### src/rtl/spi_txn_scheduler.sv
// Round-robin burst scheduler in front of the SPI master datapath.
// Drives one active-low slave select per requester and moves bytes via SPDR.
module spi_txn_scheduler #(
   parameter int NREQ      = 4,
   parameter int SETUP_CYC = 2,
   parameter int GAP_CYC   = 3,
   parameter int TIMEOUT   = 1024
) (
   input  logic                    clk,
   input  logic                    rst,
   input  logic [NREQ-1:0]         req,
   input  logic [4*NREQ-1:0]       req_len,
   input  logic [8*NREQ-1:0]       req_tx_data,
   output logic [NREQ-1:0]         grant,
   output logic [NREQ-1:0]         tx_ack,
   output logic                    rx_valid,
   output logic [7:0]              rx_data,
   output logic [$clog2(NREQ)-1:0] rx_id,
   output logic                    err,
   output logic                    busy,
   output logic [NREQ-1:0]         ss_n,
   output logic                    spdr_we,
   output logic [7:0]              spdr_wdata,
   input  logic [7:0]              spdr_rdata,
   input  logic                    spif
);
   localparam int IDW = $clog2(NREQ);
   localparam int TW  = $clog2(TIMEOUT + 1);

   typedef enum logic [2:0] {
      IDLE, SETUP, LOAD, WAIT, CAPTURE, GAP
   } state_t;

   state_t          state, state_d;
   logic [TW-1:0]   cnt, cnt_d;
   logic [3:0]      blen, blen_d;
   logic [IDW-1:0]  ptr, ptr_d, id_d, sel, idx, nxt;
   logic [NREQ-1:0] grant_d;
   logic [7:0]      rdat_d;
   logic            spif_q, rise, found, tmo;
   logic [3:0]      len_arr [NREQ];
   logic [7:0]      tx_arr  [NREQ];

   for (genvar g = 0; g < NREQ; g++) begin : g_slice
      assign len_arr[g] = req_len[4*g +: 4];
      assign tx_arr[g]  = req_tx_data[8*g +: 8];
   end

   // rx_id doubles as the granted index for the whole burst
   assign rise = spif & ~spif_q;
   assign tmo  = (cnt == TW'(TIMEOUT));
   assign nxt  = (rx_id == IDW'(NREQ - 1)) ? '0 : rx_id + IDW'(1);

   always_comb begin
      sel   = '0;
      idx   = '0;
      found = 1'b0;
      for (int k = 0; k < NREQ; k++) begin
         idx = IDW'((int'(ptr) + k) % NREQ);
         if (!found && req[idx]) begin
            found = 1'b1;
            sel   = idx;
         end
      end
   end

   always_comb begin
      state_d = state;
      cnt_d   = cnt;
      blen_d  = blen;
      ptr_d   = ptr;
      grant_d = grant;
      id_d    = rx_id;
      rdat_d  = rx_data;
      unique case (state)
         IDLE: begin
            if (found) begin
               grant_d      = '0;
               grant_d[sel] = 1'b1;
               id_d         = sel;
               blen_d       = len_arr[sel];
               cnt_d        = '0;
               state_d      = SETUP;
            end
         end
         SETUP: begin
            if (cnt == TW'(SETUP_CYC - 1)) begin
               cnt_d   = '0;
               state_d = LOAD;
            end else begin
               cnt_d = cnt + TW'(1);
            end
         end
         LOAD: begin
            cnt_d   = '0;
            state_d = WAIT;
         end
         WAIT: begin
            if (rise) begin
               rdat_d  = spdr_rdata;
               state_d = CAPTURE;
            end else if (tmo) begin
               grant_d = '0;
               ptr_d   = nxt;
               cnt_d   = '0;
               state_d = GAP;
            end else begin
               cnt_d = cnt + TW'(1);
            end
         end
         CAPTURE: begin
            if (blen == 4'd0) begin
               grant_d = '0;
               ptr_d   = nxt;
               cnt_d   = '0;
               state_d = GAP;
            end else begin
               blen_d  = blen - 4'd1;
               state_d = LOAD;
            end
         end
         GAP: begin
            if (cnt == TW'(GAP_CYC - 1)) begin
               cnt_d   = '0;
               state_d = IDLE;
            end else begin
               cnt_d = cnt + TW'(1);
            end
         end
         default: state_d = IDLE;
      endcase
   end

   always_ff @(posedge clk) begin
      if (!rst) begin
         state   <= IDLE;
         cnt     <= '0;
         blen    <= '0;
         ptr     <= '0;
         grant   <= '0;
         rx_id   <= '0;
         rx_data <= '0;
         spif_q  <= 1'b0;
      end else begin
         state   <= state_d;
         cnt     <= cnt_d;
         blen    <= blen_d;
         ptr     <= ptr_d;
         grant   <= grant_d;
         rx_id   <= id_d;
         rx_data <= rdat_d;
         spif_q  <= spif;
      end
   end

   assign busy       = (state != IDLE);
   assign spdr_we    = (state == LOAD);
   assign tx_ack     = spdr_we ? grant : '0;
   assign spdr_wdata = spdr_we ? tx_arr[rx_id] : '0;
   assign rx_valid   = (state == CAPTURE);
   assign err        = (state == WAIT) && !rise && tmo;
   assign ss_n       = ~grant;

endmodule
### config.mk
export PLATFORM = ihp-sg13g2
export DESIGN_NAME = spi_txn_scheduler
export DESIGN_NICKNAME = d
export VERILOG_FILES = /design/src/rtl/spi_txn_scheduler.sv
export SDC_FILE = /design/constraint.sdc
export NUM_CORES = 1
export LEC_CHECK = 0
export BUFFER_PORTS_ARGS = -buffer_cell sg13g2_buf_2
export CAP_MARGIN = 10
export CORE_ASPECT_RATIO = 1.1
export CORE_MARGIN = 20
export CORE_UTILIZATION = 35
export CTS_CLUSTER_DIAMETER = 150
export CTS_CLUSTER_SIZE = 7
export DETAILED_ROUTE_END_ITERATION = 6
export PLACE_DENSITY_LB_ADDON = 0.12
export SYNTH_ARGS = -nofsm -noshare
export SYNTH_HDL_FRONTEND = slang
export SYNTH_SLANG_ARGS = --single-unit
### constraint.sdc
create_clock -name clk -period 1.3 [get_ports clk]
set_input_delay 0.13 -clock clk [delete_from_list [all_inputs] [get_ports clk]]
set_output_delay 0.13 -clock clk [all_outputs]
set_load 0.02 [all_outputs]
Word level (Yosys, flattened, before mapping) --
Cells that the tools add are included.
Word-level totals: output and inout bits 34, logic and storage cells 121, bits in registers 35
Operators by class: magnitude comparators 8, reduce and logical (&&, ||, !) cells 24, mux-type cells 53, equality and inequality tests 17, bitwise operators 5, $add $sub $neg 6
Operator list (number):
- $mux 11 | 6
- $pmux 11 s6 | 1
- $mux 4 | 9
- $mux 8 | 3
- $mux 3 | 6
- $pmux 3 s6 | 1
- $bmux 8 s2 | 1
- $mux 2 | 8
- $lt 2x3->1 const B | 5
- $ne 2x2->1 const B | 6
- $pmux 4 s3 | 1
- $reduce_and 4->1 | 3
- $add 11x1->11 const B | 1
- $eq 11x1->1 const B | 1
- $eq 11x11->1 const B | 1
- $eq 11x2->1 const B | 1
- $mux 1 | 9
- $bmux 1 s2 | 4
- $bmux 4 s2 | 1
- $pmux 4 s2 | 1
- $eq 3x2->1 const B | 2
- $eq 3x3->1 const B | 2
- $ge 3x3->1 const B | 2
- $logic_and 1x1->1 | 6
- 23 further kinds | 32

Depth between registers and ports, before layout --
Gate-level depths: netlist (run 1).
depth in word-level cells 18, gate-level depth with buffers 7

Least setup slack after synthesis (run 1) --
Ideal clock, no wire load.
path kind flip-flop to flip-flop, start point reg blen[0], end point reg cnt[10], stages on the path, launching flop included 7, data required time 1160 ps, buffers on the path 1, arrival 1056 ps, slack 104 ps, period minus slack after synthesis 1196 ps, library setup time 140 ps, path through dfrbpq_1 > or4_1 > a22oi_1 > and3_1 > buf_4 > nand3_1 > a221oi_1
On the way: word-level cells in the longest chain between the ends 3
RTL lines:
- start: declaration | line 36 | logic [3:0] blen, blen_d;
- start signal: assignment | line 147 | blen <= blen_d;
- $logic_not 4->1 | line 112 | if (blen == 4'd0) begin
- $ne 2x1->1 (no line)
- $reduce_and 4->1 (no line)
- end signal: assignment | line 146 | cnt <= cnt_d;
- end: declaration | line 35 | logic [TW-1:0] cnt, cnt_d;
No other way between the ends. A chain may end at the register's enable or synchronous reset.

Worst setup path after layout (run 1) --
start point reg cnt[3], end point out err
On the way: word-level cells in the longest chain between the ends 2
RTL lines:
- $eq 11x11->1 | line 51 | assign tmo = (cnt == TW'(TIMEOUT));
- $logic_and 1x1->1 | line 161 | assign err = (state == WAIT) && !rise && tmo;
- end: declaration | line 19 | output logic err,
No other way between the ends.

==> results of run 1 <==
worst reg2reg max path: stages (launching register included):
cell	delay [ns]
dfrbpq_2	0.20
nor4_2	0.19
and4_1	0.24
nand2_2	0.07
buf_1	0.09
a21oi_1	0.12
mux2_1	0.19
per-stage QoR:
stage / utilization, % / setup TNS [ns] / power (mW) / cell area [um2] / instances
6_report: 48.4 / 0 / 3.13 / 6150 / 490
5_1_grt: 48.4 / -0.0313 / 3.29 / 6150 / 490
4_1_cts: 47.2 / 0 / 3.10 / 6000 / 478
3_5_place_dp: 45.6 / -0.00222 / 2.54 / 5790 / 463
3_3_place_gp: 45.6 / 0 / 2.53 / 5790 / 463
2_1_floorplan: - / 0 / 2.23 / 4820 / 350
state kept, by name (all words and copies together), names as in the netlist:
register,flops
rx_id,2
state,3
cnt,11
blen,4
grant,4
rx_data,8
spif_q,1
ptr,2
routing by layer:
metal   track usage, %  vias to the layer above
Metal5               0                        -
Metal4               0                        0
Metal2            17.1                     1205
Metal1               -                     1464
Metal3            10.6                       42
final cells by class:
type                       instances  area, um2
multi-input combinational        244       2630
clock inverter                     5       27.2
sequential                        35       1720
fill                             795       6560
clock buffer                       9        131
inverter                          20        109
tie                               35        254
timing repair buffer             142       1280
where the power goes:
part           switching (mW)  internal (mW)  total (mW)
logic                   0.512          0.440       0.953
clock network           0.270          0.265       0.536
registers              0.0608           1.58        1.64
kinds of logic after synthesis:
logic type             synth area share, %
AND/OR/NAND/NOR                       28.9
buffers and inverters                 5.79
XOR/XNOR                             0.317
AO/OA/AOI/OAI                         18.6
other                                0.159
multiplexers                          8.65
flip-flops                            37.5
repair_timing:
action / in CTS / in global routing
setup endpoints to repair: 17 / 19
setup buffers: 1 / 12
resized for setup: 11 / 11
pin swaps: 2 / 7
placed cells by master (no fill, tap or decap), types with 4 or more instances in the layout:
| cell | Yosys | routed |
|---|---|---|
| buf_2 | 0 | 102 |
| buf_1 | 13 | 36 |
| tiehi | 1 | 35 |
| a21oi_1 | 34 | 34 |
| nand2_1 | 32 | 31 |
| dfrbpq_1 | 35 | 30 |
| o21ai_1 | 27 | 27 |
| inv_1 | 20 | 25 |
| and2_1 | 24 | 24 |
| nand3_1 | 21 | 21 |
| nor2_1 | 21 | 20 |
| a21o_1 | 13 | 13 |
| nand4_1 | 9 | 9 |
| buf_4 | 1 | 9 |
| mux4_1 | 8 | 8 |
| a221oi_1 | 7 | 7 |
| nand2b_1 | 5 | 5 |
| and3_1 | 6 | 5 |
| nor2b_1 | 8 | 5 |
| mux2_1 | 5 | 5 |
| dfrbpq_2 | 0 | 5 |
| or2_1 | 4 | 4 |
| buf_8 | 2 | 4 |
worst max-delay path by stage:
stage,from,endpoint,slack [ns]
after floorplan,blen[0],cnt[10],0.10
after global placement,cnt[2],ptr[1],0.06
after detailed placement,cnt[2],ptr[1],-0.002
after CTS,cnt[4],err,0.03
after global routing,cnt[3],err,-0.03
final,cnt[3],err,0.07
==> reports/results.tsv, run 1 <==
metric	value	unit
postSynthAreaPerCell	14.5	um2
p_per_area	508	nW/um2
antennaDiodeCount	0	
vias	2711	
pre_cts_slack	-0.00222	ns
first_pass_iters	4	
finalCriticalPeriod	1.23	ns
min_path_cells	2	
antenna_found_initial	0	
worst_pin_slew	0.254	ns
reg2reg_to	ptr[1]	
hold_buffers	0	
synthCells	316	
finalWorstSetupSlack	0.0668	ns
hold_start	spif	
yosysUniqueCellTypes	32	
cp_slowest_cell	and4_1	
cp_num_buf_inv	1	
setup_violations	0	
clkTransAtPathRegs	0.04	ns
ant_nets	0	
die_y	160	um
slew_violations	0	
grt_pass1_vias	2750	
routed_wirelength	11.8	mm
yosys_warnings	1	
taps	0	
dieArea	23800	um2
cts_tree	done	
top_layer	Metal4	
finalCritPeriodShare	94.9	%
ioPinCount	97	
start_util	36.0	%
clock_path_buffers	2	
worstSkewPairLatency	0.23	ns
viasPerCell	5.53	
core	12700	um2
ys_ff_latch	35	
min_to	spif_q	
critPathCaptureType	output port	
numPortBuffers	96	
wire_per_inst	24.2	um
start_kind	flop	
ys.flop_type	dfrbpq_1	
rows	31	
critPathMaxStageDelay	0.24	ns
fin_hold_ws	0.0725	ns
dp_hpwl	9.69	mm
grt_pass1_wl	18.0	mm
cap_violations	0	
synth_largest_area_cell	dfrbpq_1	
grt.overflow.total	0	
finalClockSkew	0.00425	ns
numCtsBuffers	9	
path_class	reg -> out	
path_depth	5	
fmax	811	MHz
drv_fanout	0	
synth_area_leaders	dfrbpq_1, a21oi_1, mux4_1, o21ai_1, nand2_1	
cts-root-buf	buf_4	
leakage	435	nW
worst_r2r_path_depth	6	
r2r_slack	0.09	ns
wl_metal4	178	um
seq_area_frac_synth	37.5	%
drtIter0Drc	175	
critPathArrivalTime	1.10	ns
gp_congestion	0.535	
synth_area	4570	um2
layout.nets	550	
cts_sinks	35	
yosys-top-cells-count	dfrbpq_1, a21oi_1, nand2_1	
crit_chain	nor4_2 -> and4_1 -> nand2_2 -> nor2b_2 -> buf_8	
rsz0062_at_grt	yes	
cp.required	1.17	ns
max_slew_margin	89.9	%
path_delay_family	simple AND/OR/NAND/NOR gates	
final_hold_viol_count	0	
ir_drop	3.88	mV
drive_gt1_share	26.9	%
die_x	149	um
syn_to_final_growth	34.5	%
grt_max_degree	9	
netlist.area_leader.share	37.5	%
cp_max_fo	4	
outcome	complete, no violations	
globalRouteTotalUtil	6.76	%
drc	0	
htreeDepth	3	
r2r_start	cnt[3]	
metal3_length	5.23	mm
wl_metal2	6.44	mm
synth.most_common_cell	dfrbpq_1	
hp-class	in -> reg	
Power figures use the tool's default switching activity.
==> inputs of run 2 (changes only) <==
- RECOVER_POWER: unset -> 50
==> run 2 against run 1 <==
- hold slack barely moved
- die area did not move
- via count fell by 0.41%
- maximum frequency rose by 0.15%
- global-route usage did not move
- largest cell class unchanged
- cell count did not move
- clock power barely moved
- core utilization fell by 0.30 points
- worst setup slack improved by 0.0018 ns
- critical path type unchanged
- largest power group unchanged
==> reports/results.tsv, run 2 (synthesis gave the netlist of run 1 again) <==
metric	value	unit
fmax	812	MHz
path_class	reg -> out	
critPathCaptureType	output port	
final_common_cell	buf_2	
ioPinCount	97	
numCtsBuffers	9	
r2r_start	cnt[3]	
wire_per_inst	24.1	um
slew_violations	0	
grt_pass1_wl	18.0	mm
rsz0062_at_grt	yes	
min_to	spif_q	
top_register	cnt	
largest_reg_flops	11	
outcome	complete, no violations	
finalWorstSetupSlack	0.0686	ns
layout.nets	550	
antenna_found_initial	0	
vias	2700	
critPathArrivalTime	1.10	ns
drive_gt1_share	22.7	%
cp.required	1.17	ns
start_kind	flop	
viasPerCell	5.51	
final_hold_viol_count	0	
p_comb_share	30.1	%
setup_violations	0	
p_sw_share	27.0	%
worst_r2r_path_depth	6	
drtIter0Drc	163	
wl_metal2	6.42	mm
min_path_cells	2	
dp_cells	463	
power.total	3.11	mW
worstSkewPairLatency	0.23	ns
reg2reg_to	ptr[1]	
p_int	2.27	mW
ant_nets	0	
finalClockSkew	0.00425	ns
layout_common_cells	buf_2, buf_1, tiehi	
p_per_area	509	nW/um2
gp_congestion	0.535	
antennaDiodeCount	0	
clockPowerShare	17.2	%
syn_to_final_growth	33.7	%
r2r_slack	0.09	ns
worst_pin_slew	0.254	ns
finalCritPeriodShare	94.7	%
core	12700	um2
die_x	149	um
finalSetupTns	0	ns
rows	31	
grt.overflow.total	0	
metal3_length	5.23	mm
cts_tree	done	
drc	0	
clock_path_buffers	2	
hold_buffers	0	
hold_start	spif	
dieArea	23800	um2
p_sw	0.839	mW
clkTransAtPathRegs	0.04	ns
numPortBuffers	96	
final_cells	490	
cts-root-buf	buf_4	
taps	0	
cp_max_fo	4	
pre_cts_slack	-0.00222	ns
ir_drop	4.11	mV
start_util	36.0	%
htreeDepth	3	
cap_violations	0	
hp-class	in -> reg	
drv_fanout	0	
grt_pass1_vias	2750	
routed_wirelength	11.8	mm
wl_metal4	170	um
leakage	435	nW
dp_hpwl	9.69	mm
grt_max_degree	9	
top_regs	cnt: 11 flops, rx_data: 8 flops	
finalCriticalPeriod	1.23	ns
max_slew_margin	89.9	%
seqPwrFrac	52.7	%
cts_sinks	35	
first_pass_iters	4	
die_y	160	um
globalRouteTotalUtil	6.76	%
fin_hold_ws	0.0724	ns
[run 2: cell types whose count changed in the layout (fill, tap and decap cells not counted)]
cell,before,now
buf_1,36,57
buf_2,102,81
[run 2: how the worst max path moves through the flow]
stage             from      end
2_1_floorplan  blen[0]  cnt[10]
3_3_place_gp    cnt[2]   ptr[1]
3_5_place_dp    cnt[2]   ptr[1]
4_1_cts         cnt[4]      err
5_1_grt         cnt[3]      err
6_report        cnt[3]      err
[run 2: power groups by stage]
stage / clock, mW / sequential, mW / combinational [mW]
finish: 0.536 / 1.64 / 0.936
global route: 0.600 / 1.65 / 1.03
CTS: 0.560 / 1.64 / 0.893
detailed placement: 0 / 1.66 / 0.880
global placement: 0 / 1.66 / 0.875
floorplan: 0 / 1.66 / 0.577
[run 2: layout make-up]
cell class                      count  area (um2)
Multi-Input combinational cell    244        2630
Clock inverter                      5        27.2
Tie cell                           35         254
Clock buffer                        9         131
Inverter                           20         109
Sequential cell                    35        1720
Timing Repair Buffer              142        1240
Fill cell                         808        6600
[run 2: layer usage]
metal | share of wire [%] | GRT usage [%]
Metal5 | 0 | 0
Metal3 | 44 | 10.6
Metal4 | 1.4 | 0
Metal2 | 54 | 17.1
[run 2: stage by stage]
stage	utilization, %	area, um2
after floorplan	-	4820
final	48.1	6110
after global placement	45.6	5790
after global routing	48.1	6110
after detailed placement	45.6	5790
after CTS	47.2	6000
[run 2: critical path, cell delays in order (launching register included)]
cell and delay, ns:
dfrbpq_2 0.20, nor4_2 0.19, and4_1 0.24, nand2_2 0.07
nor2b_2 0.08, buf_8 0.10
[run 2: what timing repair did]
item                       CTS  global route
cloned                       0             0
resized for setup           11            11
setup endpoints to repair   17            19
pin swaps                    2             7
setup buffers                1            12
